--- config.mk ---
export PLATFORM = asap7
export DESIGN_NAME = spi_master_core
export DESIGN_NICKNAME = d
export VERILOG_FILES = /design/src/rtl/spi_master_core_pkg.sv /design/src/rtl/spi_master_core_sclk_gen.sv /design/src/rtl/spi_master_core.sv
export SDC_FILE = /design/constraint.sdc
export NUM_CORES = 1
export LEC_CHECK = 0
export BUFFER_PORTS_ARGS = -buffer_cell BUFx2_ASAP7_75t_R
export CAP_MARGIN = 20
export CORE_UTILIZATION = 45
export CORNER = BC
export DETAILED_ROUTE_END_ITERATION = 10
export PLACE_DENSITY = 0.64
export SETUP_SLACK_MARGIN = 2.0
export SLEW_MARGIN = 20
export SYNTH_ARGS = -nofsm -noshare
export SYNTH_HDL_FRONTEND = slang
export SYNTH_SLANG_ARGS = --single-unit
--- constraint.sdc ---
# times in ps, capacitances in fF
create_clock -name clock -period 290 [get_ports clock]
set_input_delay 29 -clock clock [delete_from_list [all_inputs] [get_ports clock]]
set_output_delay 29 -clock clock [all_outputs]
set_load 1 [all_outputs]
--- src/rtl/spi_master_core_pkg.sv ---
// Shared state type and width helpers for the SPI master core and its divider.
package spi_master_core_pkg;

    typedef enum logic {
        READY   = 1'b0,
        EXECUTE = 1'b1
    } state_t;

    function automatic int addr_width(input int slaves);
        return (slaves > 1) ? $clog2(slaves) : 1;
    endfunction

    // Toggle counter must reach 2*D_WIDTH+1 (the end marker) without wrapping.
    function automatic int toggle_width(input int d_width);
        return $clog2(2 * d_width + 2);
    endfunction

endpackage

--- src/rtl/spi_master_core_sclk_gen.sv ---
// SCLK half-period divider: emits one tick every ratio clocks and tracks the
// drive/sample phase (assert_data) that flips on each tick.
module spi_sclk_gen (
    input  logic       i_clk,
    input  logic       i_rst_n,
    input  logic       i_load,
    input  logic       i_run,
    input  logic       i_cpha,
    input  logic [7:0] i_clk_div,
    output logic       o_tick,
    output logic       o_assert_data
);

    logic [7:0] r_ratio;
    logic [7:0] r_count;
    logic       r_assert_data;
    logic [7:0] w_div;

    assign w_div         = (i_clk_div == 8'd0) ? 8'd1 : i_clk_div;
    assign o_tick        = i_run && (r_count == r_ratio);
    assign o_assert_data = r_assert_data;

    // Count starts at ratio so the first executing cycle is already a tick
    always_ff @(posedge i_clk or negedge i_rst_n) begin
        if (!i_rst_n) begin
            r_ratio       <= 8'd1;
            r_count       <= 8'd1;
            r_assert_data <= 1'b0;
        end else if (i_load) begin
            r_ratio       <= w_div;
            r_count       <= w_div;
            r_assert_data <= ~i_cpha;
        end else if (o_tick) begin
            r_count       <= 8'd1;
            r_assert_data <= ~r_assert_data;
        end else if (i_run) begin
            r_count       <= r_count + 8'd1;
        end else begin
            r_count       <= r_count;
        end
    end

endmodule

--- src/rtl/spi_master_core.sv ---
// Full-duplex SPI master engine, one D_WIDTH word per enable pulse with optional chaining.
// Optional build macro SPI_MOSI_TRISTATE_EN floats mosi whenever no slave is selected.
module spi_master_core
    import spi_master_core_pkg::*;
#(
    parameter int SLAVES  = 1,
    parameter int D_WIDTH = 8,
    parameter int ADDR_W  = addr_width(SLAVES)
) (
    input  logic               clock,
    input  logic               reset_n,
    input  logic               enable,
    input  logic               cpol,
    input  logic               cpha,
    input  logic               cont,
    input  logic [7:0]         clk_div,
    input  logic [ADDR_W-1:0]  addr,
    input  logic [D_WIDTH-1:0] tx_data,
    input  logic               miso,
    output logic               sclk,
    output logic [SLAVES-1:0]  ss_n,
    output logic               mosi,
    output logic               busy,
    output logic [D_WIDTH-1:0] rx_data
);

    localparam int TW = toggle_width(D_WIDTH);
    localparam logic [TW-1:0] TOG_ONE  = TW'(1);
    localparam logic [TW-1:0] TOG_FULL = TW'(2 * D_WIDTH);
    localparam logic [TW-1:0] TOG_END  = TW'(2 * D_WIDTH + 1);

    state_t             r_state;
    logic               r_busy;
    logic               r_sclk;
    logic               r_mosi;
    logic               r_cpha;
    logic               r_cont_flag;
    logic [SLAVES-1:0]  r_ss_n;
    logic [ADDR_W-1:0]  r_slave;
    logic [D_WIDTH-1:0] r_tx_buf;
    logic [D_WIDTH-1:0] r_rx_buf;
    logic [D_WIDTH-1:0] r_rx_data;
    logic [TW-1:0]      r_toggles;

    logic               w_start;
    logic               w_run;
    logic               w_tick;
    logic               w_assert_data;
    logic               w_ss_active;
    logic [TW-1:0]      w_last_rx;
    logic [ADDR_W-1:0]  w_addr;
    logic [SLAVES-1:0]  w_ss_sel;

    assign w_start     = (r_state == READY) && enable;
    assign w_run       = (r_state == EXECUTE);
    assign w_ss_active = ~(&r_ss_n);
    assign w_last_rx   = TOG_FULL + TW'(r_cpha) - TOG_ONE;
    assign w_addr      = (int'(addr) < SLAVES) ? addr : {ADDR_W{1'b0}};

    // Active-low select pattern for the latched slave index
    always_comb begin
        w_ss_sel = {SLAVES{1'b1}};
        for (int i = 0; i < SLAVES; i++) begin
            if (int'(r_slave) == i) begin
                w_ss_sel[i] = 1'b0;
            end else begin
                w_ss_sel[i] = 1'b1;
            end
        end
    end

    spi_sclk_gen u_sclk_gen (
        .i_clk         (clock),
        .i_rst_n       (reset_n),
        .i_load        (w_start),
        .i_run         (w_run),
        .i_cpha        (cpha),
        .i_clk_div     (clk_div),
        .o_tick        (w_tick),
        .o_assert_data (w_assert_data)
    );

    // Transfer FSM: shifting, SCLK edges, chaining and word completion
    always_ff @(posedge clock or negedge reset_n) begin
        if (!reset_n) begin
            r_state     <= READY;
            r_busy      <= 1'b1;
            r_ss_n      <= {SLAVES{1'b1}};
            r_sclk      <= 1'b0;
            r_mosi      <= 1'b0;
            r_cpha      <= 1'b0;
            r_cont_flag <= 1'b0;
            r_slave     <= {ADDR_W{1'b0}};
            r_tx_buf    <= {D_WIDTH{1'b0}};
            r_rx_buf    <= {D_WIDTH{1'b0}};
            r_rx_data   <= {D_WIDTH{1'b0}};
            r_toggles   <= {TW{1'b0}};
        end else begin
            case (r_state)
                READY: begin
                    r_busy      <= 1'b0;
                    r_ss_n      <= {SLAVES{1'b1}};
                    r_mosi      <= 1'b0;
                    r_cont_flag <= 1'b0;
                    if (enable) begin
                        r_busy    <= 1'b1;
                        r_slave   <= w_addr;
                        r_sclk    <= cpol;
                        r_cpha    <= cpha;
                        r_tx_buf  <= tx_data;
                        r_toggles <= {TW{1'b0}};
                        r_state   <= EXECUTE;
                    end
                end
                EXECUTE: begin
                    r_busy <= 1'b1;
                    r_ss_n <= w_ss_sel;
                    if (w_tick) begin
                        if (r_toggles != TOG_END) begin
                            r_toggles <= r_toggles + TOG_ONE;
                        end
                        // Toggle 0 lands before SS is low, so toggles 1..2*D_WIDTH give a full even set
                        if ((r_toggles <= TOG_FULL) && w_ss_active) begin
                            r_sclk <= ~r_sclk;
                        end
                        if (!w_assert_data && (r_toggles < w_last_rx + TOG_ONE) && w_ss_active) begin
                            r_rx_buf <= {r_rx_buf[D_WIDTH-2:0], miso};
                        end
                        if (w_assert_data && (r_toggles < w_last_rx)) begin
                            r_mosi   <= r_tx_buf[D_WIDTH-1];
                            r_tx_buf <= {r_tx_buf[D_WIDTH-2:0], 1'b0};
                        end
                        if ((r_toggles == w_last_rx) && cont) begin
                            r_tx_buf    <= tx_data;
                            r_toggles   <= w_last_rx - TOG_FULL + TOG_ONE;
                            r_cont_flag <= 1'b1;
                        end
                        if (r_cont_flag) begin
                            r_cont_flag <= 1'b0;
                            r_busy      <= 1'b0;
                            r_rx_data   <= r_rx_buf;
                        end
                        if ((r_toggles == TOG_END) && !cont) begin
                            r_busy    <= 1'b0;
                            r_ss_n    <= {SLAVES{1'b1}};
                            r_mosi    <= 1'b0;
                            r_rx_data <= r_rx_buf;
                            r_state   <= READY;
                        end
                    end
                end
                default: begin
                    r_state <= READY;
                end
            endcase
        end
    end

    assign sclk    = r_sclk;
    assign ss_n    = r_ss_n;
    assign busy    = r_busy;
    assign rx_data = r_rx_data;

`ifdef SPI_MOSI_TRISTATE_EN
    assign mosi = (&r_ss_n) ? 1'bz : r_mosi;
`else
    assign mosi = r_mosi;
`endif

endmodule

==> impl_metrics.env, run 1 <==
export IMPL_ant_nets=0
export IMPL_cts_sink_count=53
export IMPL_cts_root_buf="BUFx2_ASAP7_75t_R"
export IMPL_clock_skew_final_ps=4.182
export IMPL_final_seq_area_um2=20.09
export IMPL_first_pass_grt_wire_length_mm=1.211
export IMPL_worstRegToRegCells=6
export IMPL_grt_setup_unrepaired="no"
export IMPL_reg2reg_from="u_sclk_gen.r_count[1]"
export IMPL_clk_path_buf_depth=2
export IMPL_area_added_between_synthesis_and_finish_pct=17.70
export IMPL_crit_type="register to register"
export IMPL_postSynthAreaPerCell_um2=0.1459
export IMPL_dpl_hpwl_um=523.6
export IMPL_clock_latency_ps=43
export IMPL_critPathArrivalTime_ps=292
export IMPL_netlist_area_um2=42.01
export IMPL_flip_flop_and_latch_count_after_synthesis=53
export IMPL_worstPathRequired_ps=331
export IMPL_crit_path_cell_trace="XNOR2x2 -> AND4x1 -> AND3x2 -> NOR2x1 -> AO21x1 -> AO32x1"
export IMPL_routedLengthm2_um=286
export IMPL_routedWlPerCell_um=1.575
export IMPL_design_final_nets=407
export IMPL_slew_headroom_pct=63.54
export IMPL_critPathCaptureType="register"
export IMPL_fill_cells=502
export IMPL_die_w_um=11.66
export IMPL_timing_worst_slew_pin_value_ps=116.7
export IMPL_clkTransAtPathRegs_ps=35
export IMPL_num_rows=35
export IMPL_grt_pass1_vias=2689
export IMPL_max_vdd_ir_drop_mv=2.603
export IMPL_core_um2=90.83
export IMPL_setup_violations_final=0
export IMPL_global_route_usage_total_pct=6.822
export IMPL_placement_io_buffers=34
export IMPL_min_delay_path_class="primary input to register"
export IMPL_rr_endpoint="r_tx_buf[0]"
export IMPL_initial_utilization_pct=46.24
export IMPL_synth_cell_type_count=30
export IMPL_die_y_um=11.66
export IMPL_crit_path_start_kind="register"
export IMPL_wl_m3_um=349
export IMPL_mostFrequentLayoutCells="53 x DFFASRHQNx1_ASAP7_75t_R, 53 x TIEHIx1_ASAP7_75t_R, 50 x BUFx2_ASAP7_75t_R"
export IMPL_route_vias_total=2851
export IMPL_gp_congestion=0.5070
export IMPL_setup_total_negative_slack_ps=0
export IMPL_m4_length_um=53
export IMPL_post_layout_instance_count_excluding_filler_cells=454
export IMPL_ys_warn_count=1
export IMPL_final_hold_violation_count=0
export IMPL_timing_fmax_mhz=3981
export IMPL_area_enclosed_by_the_die_boundary_um2=136.0
export IMPL_pin_count=36
export IMPL_setup_worst_path_end="r_tx_buf[0]"
export IMPL_period_minus_slack_ps=251.2
export IMPL_drc_errors=0
export IMPL_critPathSlowestCell="DFFASRHQNx1_ASAP7_75t_R"
export IMPL_maximum_number_of_pins_on_one_net_before_global_route_repair=33
export IMPL_final_layout_size_suffix_gt1_share_pct=28.91
export IMPL_first_iter_violations=109
export IMPL_grt_overflow=0
export IMPL_critical_path_cell_count=6
export IMPL_power_per_cell_area_nw_per_um2=7106
export IMPL_setup_reg_to_reg_worst_slack_ps=39
export IMPL_htree_levels=2
export IMPL_post_route_period_util_pct=86.62
export IMPL_routed_wl_um=715
export IMPL_critPathTopFamily="compound AO/OA/AOI/OAI gates"
export IMPL_drv_cap=0
export IMPL_post_synth_inst_count=288
export IMPL_crit_fanout=8
export IMPL_synth_seq_area_share_pct=47.83
export IMPL_multiInputGateArea_um2=18.65
export IMPL_post_drt_via_cell_ratio=6.280
export IMPL_clock_tree_from_tritoncts="done"
export IMPL_detail_route_first_pass_iterations=2
export IMPL_insertedDiodeCount=0
export IMPL_cts_inserted_buffers=5
export IMPL_crit_path_max_incr_delay_ps=62
export IMPL_critPathBufInv=0
export IMPL_power_static_leakage_nw=27.46
export IMPL_crit_start="u_sclk_gen.r_count[1]"
export IMPL_dp_cells=435
export IMPL_outcome="completed"
export IMPL_final_max_slew_viol_count=0
## flip-flops by register name, summed over array words and instances (netlist names)
signal	count
busy	1
mosi	1
r_cont_flag	1
r_cpha	1
r_rx_buf	8
r_state	1
r_toggles	5
r_tx_buf	8
rx_data	8
sclk	1
ss_n	1
u_sclk_gen.o_assert_data	1
u_sclk_gen.r_count	8
u_sclk_gen.r_ratio	8
## through the flow
step	area, um^2	util (%)	setup WS [ps]	total power, mW	hold slack, ps
after floorplan	44.28	-	68.04	0.2046	3.208
after global placement	47.94	52.78	47.62	0.2189	37.17
after detailed placement	47.94	52.78	46.19	0.2190	37.62
after CTS	49.44	54.43	41.67	0.3531	6.082
after global routing	49.44	54.43	30.64	0.3617	3.715
final	49.44	54.43	38.79	0.3513	6.538
## worst min-delay path by stage
stage / from / endpoint / slack, ps / depth (start not counted)
final: tx_data[4] / r_tx_buf[4] / 7 / 4
after global routing: tx_data[4] / r_tx_buf[4] / 4 / 4
after CTS: tx_data[4] / r_tx_buf[4] / 6 / 4
after detailed placement: r_tx_buf[1] / r_tx_buf[1] / 38 / 1
after global placement: r_tx_buf[2] / r_tx_buf[2] / 37 / 1
after floorplan: reset_n / busy / 3 / 0
## worst min-delay path, cell delays in order
cell and delay, ps:
BUFx2_ASAP7_75t_R 10, INVx1_ASAP7_75t_R 4, AO22x1_ASAP7_75t_R 15, AOI22x1_ASAP7_75t_R 7
## final cells by class
class                           count  area share (%)
Clock buffer                        6           1.091
Clock inverter                      2          0.3244
Inverter                           44           3.893
Multi-Input combinational cell    176           37.72
Sequential cell                    53           40.64
Tap cell                           70           4.129
Tie cell                           53           4.689
Timing Repair Buffer               50           7.520
## Yosys cell counts, drive strengths merged
library cell | number | share of area, %
DFFASRHQN | 53 | 48
INV | 44 | 4.6
NAND2 | 25 | 5.2
AO21 | 24 | 5.0
OA21 | 24 | 5.8
NOR2 | 17 | 3.5
BUF | 14 | 3.1
XNOR2 | 10 | 3.8
AND2 | 9 | 1.9
AO22 | 8 | 2.5
AOI22 | 8 | 2.8
OAI21 | 6 | 1.7
OR3 | 6 | 1.2
AND3 | 5 | 1.1
AND4 | 5 | 1.2
OA211 | 5 | 1.4
OR4 | 5 | 1.2
AO32 | 4 | 1.1
AOI21 | 4 | 1.1
AO221 | 3 | 1.0
OR2 | 3 | 0.69
NAND3 | 2 | 0.76
AO31 | 1 | 0.56
AOI221 | 1 | 0.49
OR5 | 1 | 0.28
TIEHI | 1 | 0.10
## repair_timing
item / CTS / global route
setup buffers: 0 / 0
resized for setup: 0 / 0
hold buffers: 11 / 0
endpoints found under the setup margin: 0 / 0
endpoints found under the hold margin: 11 / 0
## metal layers
| metal | up-vias | GRT usage, % | share of wire [%] |
|---|---|---|---|
| M7 | - | 0 | 0 |
| M6 | 0 | 0 | 0 |
| M5 | 0 | 1.928 | 3.6 |
| M4 | 25 | 2.128 | 7.4 |
| M3 | 120 | 13.40 | 49 |
| M2 | 1603 | 15.99 | 40 |
| M1 | 1103 | - | - |
## report_power, final
group	switching [mW]	internal, mW
registers	0	0.188
logic	0.0181	0.00950
clock network	0.0914	0.0440
total	0.110	0.242
## cell families (layout without fill, tap and decap cells)
logic type	Yosys count	after routing	synth area share (%)
AOI/OAI and AO/OA	88	88	23.46
and+or+nand+nor	78	78	17.11
buffers and inverters	58	102	7.671
DFF	53	53	47.83
xor gates and xnor gates	10	10	3.818
other	1	53	0.1041
No activity file was read; power rests on OpenSTA's default activity.
==> run 2: changes to the inputs <==
Settings changed: ABC_AREA set to 1, PLACE_DENSITY 0.64 to 0.63, SYNTH_HIERARCHICAL set to 1, SYNTH_MINIMUM_KEEP_SIZE set to 0.
==> run 2 against run 1 <==
Critical path type unchanged. Synthesized area up 20%. Total power increased to 3.0 times the previous value. Sequential share of layout area shrank 6.1 points. Highest routed layer unchanged. Critical endpoint is now r_rx_buf[2]. Largest power group is now combinational cells. First-iteration DRC count decreased by 70%. Largest cell class is now multi-input gates.
==> impl_metrics.env, run 2 <==
export IMPL_synth_cell_type_count=36
export IMPL_dpl_hpwl_um=627.9
export IMPL_share_clk_of_total_power_pct=12.9
export IMPL_critPathCaptureType="register"
export IMPL_synth_commonest_cells="66 x INVx1_ASAP7_75t_R, 61 x NOR2x1_ASAP7_75t_R, 53 x DFFASRHQNx1_ASAP7_75t_R"
export IMPL_routed_wl_um=824
export IMPL_cts_inserted_buffers=5
export IMPL_route_vias_total=3265
export IMPL_synth_compound_area_share_pct=17.93
export IMPL_maximum_number_of_pins_on_one_net_before_global_route_repair=35
export IMPL_gp_congestion=0.5365
export IMPL_final_layout_size_suffix_gt1_share_pct=24.22
export IMPL_post_cts_resize_count=0
export IMPL_first_pass_grt_wire_length_mm=1.402
export IMPL_fill_cells=627
export IMPL_flip_flop_and_latch_count_after_synthesis=53
export IMPL_post_route_period_util_pct=93.68
export IMPL_crit_type="register to register"
export IMPL_area_added_between_synthesis_and_finish_pct=15.76
export IMPL_htree_levels=2
export IMPL_num_rows=38
export IMPL_setup_reg_to_reg_worst_slack_ps=18
export IMPL_slew_headroom_pct=60.24
export IMPL_gr_max_usage_layer="M2"
export IMPL_grt_overflow=0
export IMPL_crit_path_start_kind="register"
export IMPL_combinational_family_with_the_most_area_after_synthesis="simple AND/OR/NAND/NOR gates"
export IMPL_placement_io_buffers=34
export IMPL_post_drt_via_cell_ratio=5.841
export IMPL_drc_errors=0
export IMPL_postSynthAreaPerCell_um2=0.1319
export IMPL_final_max_slew_viol_count=0
export IMPL_p_comb_share_pct=50.2
export IMPL_period_minus_slack_ps=271.7
export IMPL_ant_nets=0
export IMPL_synth_simple_gate_area_share_pct=23.94
export IMPL_setup_total_negative_slack_ps=0
export IMPL_synthXorXnorAreaFrac_pct=8.474
export IMPL_place_worst_setup_slack_ps=16.05
export IMPL_clkTransAtPathRegs_ps=38
export IMPL_power_per_cell_area_nw_per_um2=17900
export IMPL_mostFrequentLayoutCells="66 x INVx1_ASAP7_75t_R, 61 x NOR2x1_ASAP7_75t_R, 53 x DFFASRHQNx1_ASAP7_75t_R, 53 x TIEHIx1_ASAP7_75t_R, 46 x BUFx2_ASAP7_75t_R"
export IMPL_critPathTopFamily="simple AND/OR/NAND/NOR gates"
export IMPL_detail_route_first_pass_iterations=4
export IMPL_routedWlPerCell_um=1.474
export IMPL_crit_fanout=16
export IMPL_synth_top_area_cell="DFFASRHQNx1_ASAP7_75t_R"
export IMPL_die_y_um=12.57
export IMPL_grt_util_m2_pct=16.07
export IMPL_global_route_usage_m4_pct=1.874
export IMPL_timing_final_ws_setup_ps=18.32
export IMPL_outcome="completed"
export IMPL_grt_setup_unrepaired="no"
export IMPL_cts_root_buf="BUFx2_ASAP7_75t_R"
export IMPL_setup_violations_final=0
export IMPL_power_static_leakage_nw=30.46
export IMPL_post_synth_top_area_fraction_pct=39.99
export IMPL_mostFrequentLayoutCell="INVx1_ASAP7_75t_R"
export IMPL_crit_path_max_incr_delay_ps=56
export IMPL_global_route_usage_total_pct=6.578
export IMPL_area_enclosed_by_the_die_boundary_um2=157.9
export IMPL_fin_hold_ws_ps=2.623
export IMPL_critPathArrivalTime_ps=303
export IMPL_m3_usage_pct=12.69
export IMPL_clock_tree_from_tritoncts="done"
export IMPL_synth_most_common_cell="INVx1_ASAP7_75t_R"
export IMPL_power_switching_mw=0.4219
export IMPL_final_hold_violation_count=0
export IMPL_clk_path_buf_depth=2
export IMPL_grt_pass1_vias=3086
export IMPL_initial_utilization_pct=46.50
export IMPL_clock_skew_final_ps=6.339
export IMPL_timing_fmax_mhz=3681
export IMPL_insertedDiodeCount=0
export IMPL_async_flop_share_pct=100.0
export IMPL_drv_cap=0
export IMPL_first_iter_violations=33
export IMPL_crit_path_cell_trace="INVx1 -> AO22x1 -> OR4x1 -> NOR3x1 -> INVx1 -> NOR2x1 -> AND3x1 -> AND3x1 -> BUFx3 -> AO21x1"
export IMPL_worstPathRequired_ps=322
export IMPL_netSwitchingFraction_pct=40.52
export IMPL_timing_worst_slew_pin_value_ps=127.2
export IMPL_design_final_nets=506
export IMPL_critPathBufInv=3
export IMPL_clock_latency_ps=46
export IMPL_ys_warn_count=33
export IMPL_seq_power_share_pct=37.0
export IMPL_p_int_mw=0.6192
export IMPL_netlist_area_um2=50.24
export IMPL_cts_sink_count=53
export IMPL_post_synth_inst_count=381
export IMPL_die_w_um=12.57
export IMPL_synth_seq_area_share_pct=39.99
export IMPL_synth_top_cells_by_area="DFFASRHQNx1_ASAP7_75t_R 40%, NOR2x1_ASAP7_75t_R 11%, NAND2x1_ASAP7_75t_R 6.8%, OAI21x1_ASAP7_75t_R 5.8%, INVx1_ASAP7_75t_R 5.7%"
export IMPL_critPathSlowestCell="DFFASRHQNx1_ASAP7_75t_R"
export IMPL_core_um2=108.0
export IMPL_pin_count=36
export IMPL_yosys_area_share_adder_pct=0
export IMPL_min_delay_path_class="primary input to register"
export IMPL_max_vdd_ir_drop_mv=5.063
export IMPL_ys_dominant_reg_cell="DFFASRHQNx1_ASAP7_75t_R"
[run 2: changes by cell type in the layout (fill, tap and decap cells not counted), sizes merged, moves of 6 or more]
cell | before | now
AO21 | 24 | 33
NAND2 | 25 | 41
AOI21 | 4 | 12
XOR2 | 0 | 15
OA21 | 24 | 7
NOR2 | 17 | 64
OAI21 | 6 | 25
INV | 46 | 73
AOI22 | 8 | 1
BUF | 56 | 62
[run 2: what timing repair did]
action,4_1_cts,5_1_grt
hold endpoints to repair,9,1
setup buffers,0,1
endpoints found under the setup margin,0,7
hold buffers,6,1
[run 2: cells by family (layout without fill, tap and decap cells)]
family                 count (synthesis)  in the layout
flip-flops                            53             53
AO/OA/AOI/OAI                         85             85
AND/OR/NAND/NOR                      131            131
other                                  2             53
buffers and inverters                 84            135
XOR/XNOR                              26             26
[run 2: area by class of cell]
| type | instances | area [um^2] | share of cell area (%) |
|---|---|---|---|
| well taps | 76 | 2.216 | 3.810 |
| flip-flops and latches | 53 | 20.09 | 34.54 |
| tie cells | 53 | 2.318 | 3.986 |
| clock inverters | 3 | 0.3062 | 0.5264 |
| repair buffers | 57 | 4.447 | 7.646 |
| inverters | 70 | 3.120 | 5.365 |
| clock buffers | 5 | 0.3645 | 0.6267 |
| multi-input cells | 242 | 25.30 | 43.49 |
[run 2: worst register-to-register path: cells and delay by family, from the launching register on]
kind	cells	stage delay, ps
simple gates	5	105
buf+inv	3	51
compound gates	2	46
flops	1	56
[run 2: layer usage]
| layer | vias up | wire [um] | part of all wire (%) |
|---|---|---|---|
| M4 | 17 | 50 | 6.1 |
| M6 | 0 | 0 | 0 |
| M2 | 1825 | 364 | 44 |
| M3 | 115 | 389 | 47 |
| M1 | 1308 | - | - |
| M5 | 0 | 19 | 2.3 |
| M7 | - | 0 | 0 |
[run 2: final timing paths]
path | start | endpoint | cells past startpoint
max | u_sclk_gen/r_ratio[3] | r_rx_buf[2] | 10
min | tx_data[0] | r_tx_buf[0] | 4
max reg2reg | u_sclk_gen/r_ratio[3] | r_rx_buf[2] | 10
min reg2reg | mosi | mosi | 1
max in group asynchronous | reset_n | u_sclk_gen/r_count[7] | 3
min in group asynchronous | reset_n | r_tx_buf[4] | 2
[run 2: power by group through the flow]
| stage | logic, mW | registers [mW] | clock network (mW) |
|---|---|---|---|
| after floorplan | 0.482 | 0.377 | 0 |
| after global placement | 0.517 | 0.392 | 0 |
| after CTS | 0.524 | 0.386 | 0.139 |
| after detailed placement | 0.520 | 0.393 | 0 |
| after global routing | 0.549 | 0.391 | 0.145 |
| final | 0.522 | 0.385 | 0.134 |
[run 2: stage by stage]
step | area [um^2] | power, mW | instances | utilization [%]
after floorplan | 52.47 | 0.8594 | 432 | -
after global placement | 56.83 | 0.9092 | 543 | 52.60
after detailed placement | 56.83 | 0.9125 | 543 | 52.60
after CTS | 57.94 | 1.048 | 557 | 53.63
after global routing | 58.16 | 1.085 | 559 | 53.83
final | 58.16 | 1.041 | 559 | 53.83
==> run 3: changes to the inputs <==
Settings changed: CORE_ASPECT_RATIO set to 1.5.
==> run 3 against run 2 <==
The run now ends with hold timing unresolved. Critical path depth is the same. Combinational power is 1% lower. Clock-buffer cell count unchanged. Sequential power about the same. Clock power rose by 9.7%. First-iteration DRC count up 110%. Critical path type unchanged. Highest routed layer unchanged.
==> impl_metrics.env, run 3 (same netlist as run 2, synthesis figures left out) <==
export IMPL_dp_cells=559
export IMPL_outcome="finished, violations left"
export IMPL_fill_cells=628
export IMPL_power_per_cell_area_nw_per_um2=17970
export IMPL_area_enclosed_by_the_die_boundary_um2=158.8
export IMPL_dpl_hpwl_um=670
export IMPL_area_added_between_synthesis_and_finish_pct=16.60
export IMPL_timing_worst_slew_pin_value_ps=124.5
export IMPL_post_layout_instance_count_excluding_filler_cells=574
export IMPL_finish_utilization_pct=53.77
export IMPL_first_iter_violations=70
export IMPL_global_route_usage_total_pct=7.058
export IMPL_core_um2=109.0
export IMPL_routedWlPerCell_um=1.474
export IMPL_cts_root_buf="BUFx4_ASAP7_75t_R"
export IMPL_die_y_um=14.94
export IMPL_drc_errors=0
export IMPL_placement_io_buffers=34
export IMPL_clock_latency_ps=45
export IMPL_max_vdd_ir_drop_mv=4.468
export IMPL_power_static_leakage_nw=30.39
export IMPL_wl_m3_um=473
export IMPL_cts_inserted_buffers=5
export IMPL_post_drt_via_cell_ratio=5.526
export IMPL_fin_hold_ws_ps=-2.004
export IMPL_first_pass_grt_wire_length_mm=1.450
export IMPL_place_worst_setup_slack_ps=11.61
export IMPL_cts_sink_count=53
export IMPL_violations_in_the_final_reports="hold timing"
export IMPL_crit_fanout=16
export IMPL_critPathCaptureType="register"
export IMPL_crit_type="register to register"
export IMPL_reg2reg_from="u_sclk_gen/r_ratio[1]"
export IMPL_worstRegToRegCells=10
export IMPL_routed_wl_um=846
export IMPL_grt_setup_unrepaired="no"
export IMPL_insertedDiodeCount=0
export IMPL_slew_headroom_pct=61.09
export IMPL_post_route_cell_area_um2=58.58
export IMPL_min_delay_path_class="primary input to asynchronous set/reset pin"
export IMPL_final_hold_violation_count=1
export IMPL_clk_path_buf_depth=2
export IMPL_timing_fmax_mhz=3671
export IMPL_m4_length_um=53
export IMPL_die_w_um=10.63
export IMPL_final_layout_size_suffix_gt1_share_pct=23.75
export IMPL_maximum_number_of_pins_on_one_net_before_global_route_repair=35
export IMPL_post_dp_cell_area_um2=57.18
export IMPL_setup_violations_final=0
export IMPL_setup_total_negative_slack_ps=0
export IMPL_route_vias_total=3172
export IMPL_design_final_nets=503
export IMPL_detail_route_first_pass_iterations=3
export IMPL_grt_overflow=0
export IMPL_htree_levels=2
export IMPL_clock_tree_from_tritoncts="done"
export IMPL_gp_congestion=0.5513
export IMPL_rr_endpoint="r_rx_buf[7]"
export IMPL_drv_cap=0
export IMPL_post_route_period_util_pct=93.94
export IMPL_clkTransAtPathRegs_ps=24
export IMPL_timing_final_ws_setup_ps=17.58
export IMPL_critPathArrivalTime_ps=305
export IMPL_clock_skew_final_ps=3.927
export IMPL_setup_reg_to_reg_worst_slack_ps=18
export IMPL_routedLengthm2_um=301
export IMPL_mostFrequentLayoutCells="66 x INVx1_ASAP7_75t_R, 61 x NOR2x1_ASAP7_75t_R, 53 x DFFASRHQNx1_ASAP7_75t_R, 53 x TIEHIx1_ASAP7_75t_R"
export IMPL_grt_pass1_vias=3099
export IMPL_worstPathRequired_ps=323
export IMPL_num_rows=47
export IMPL_pin_count=36
export IMPL_period_minus_slack_ps=272.4
export IMPL_finalPower_mw=1.053
export IMPL_final_max_slew_viol_count=0
export IMPL_ant_nets=0
export IMPL_initial_utilization_pct=46.11
export IMPL_mostFrequentLayoutCell="INVx1_ASAP7_75t_R"
export IMPL_crit_path_start_kind="register"
[run 3: worst max path at each step]
stage	start	to	slack, ps
6_report	u_sclk_gen/r_ratio[1]	r_rx_buf[7]	18
5_1_grt	u_sclk_gen/r_ratio[1]	r_rx_buf[2]	6
4_1_cts	u_sclk_gen/r_ratio[1]	r_tx_buf[4]	7
3_5_place_dp	u_sclk_gen/r_ratio[1]	r_tx_buf[4]	12
3_3_place_gp	u_sclk_gen/r_count[7]	r_tx_buf[1]	13
2_1_floorplan	u_sclk_gen/r_count[2]	r_rx_buf[0]	13
[run 3: final cells by class]
cell class,instances,area (um^2),area share [%]
clock buffer,5,0.5103,0.8711
clock inverter,3,0.2916,0.4978
inverter,70,3.120,5.326
multi-input combinational,242,25.30,43.18
sequential,53,20.09,34.30
tap,94,2.741,4.679
tie,53,2.318,3.957
timing repair buffer,54,4.214,7.193
[run 3: power by group]
part           leakage [nW]  switching (mW)  internal, mW  total [mW]
Combinational          23.8           0.252         0.266       0.517
Clock                 0.609          0.0972        0.0500       0.147
Sequential             6.01          0.0722         0.316       0.388
Total                  30.4           0.421         0.631        1.05
[run 3: per-layer routing]
metal	share of wire, %	up-vias	GRT usage, %
M1	-	1300	-
M4	6.3	16	1.602
M5	2.1	0	1.824
M2	36	1755	14.46
M7	0	-	0
M6	0	0	0
M3	56	101	16.04
[run 3: critical path, cell delays in order (launching register included)]
cell	delay [ps]
DFFASRHQNx1_ASAP7_75t_R	54
INVx1_ASAP7_75t_R	18
AO22x1_ASAP7_75t_R	23
OR4x1_ASAP7_75t_R	29
NOR3x1_ASAP7_75t_R	15
INVx1_ASAP7_75t_R	9
NOR2x1_ASAP7_75t_R	19
AND3x1_ASAP7_75t_R	24
AND3x1_ASAP7_75t_R	20
BUFx3_ASAP7_75t_R	25
AO21x1_ASAP7_75t_R	19
[run 3: what timing repair did]
action                     CTS  global route
hold endpoints to repair     5             0
setup endpoints to repair    0             7
setup buffers                0             2
resized for setup            0             0
hold buffers                 5             0
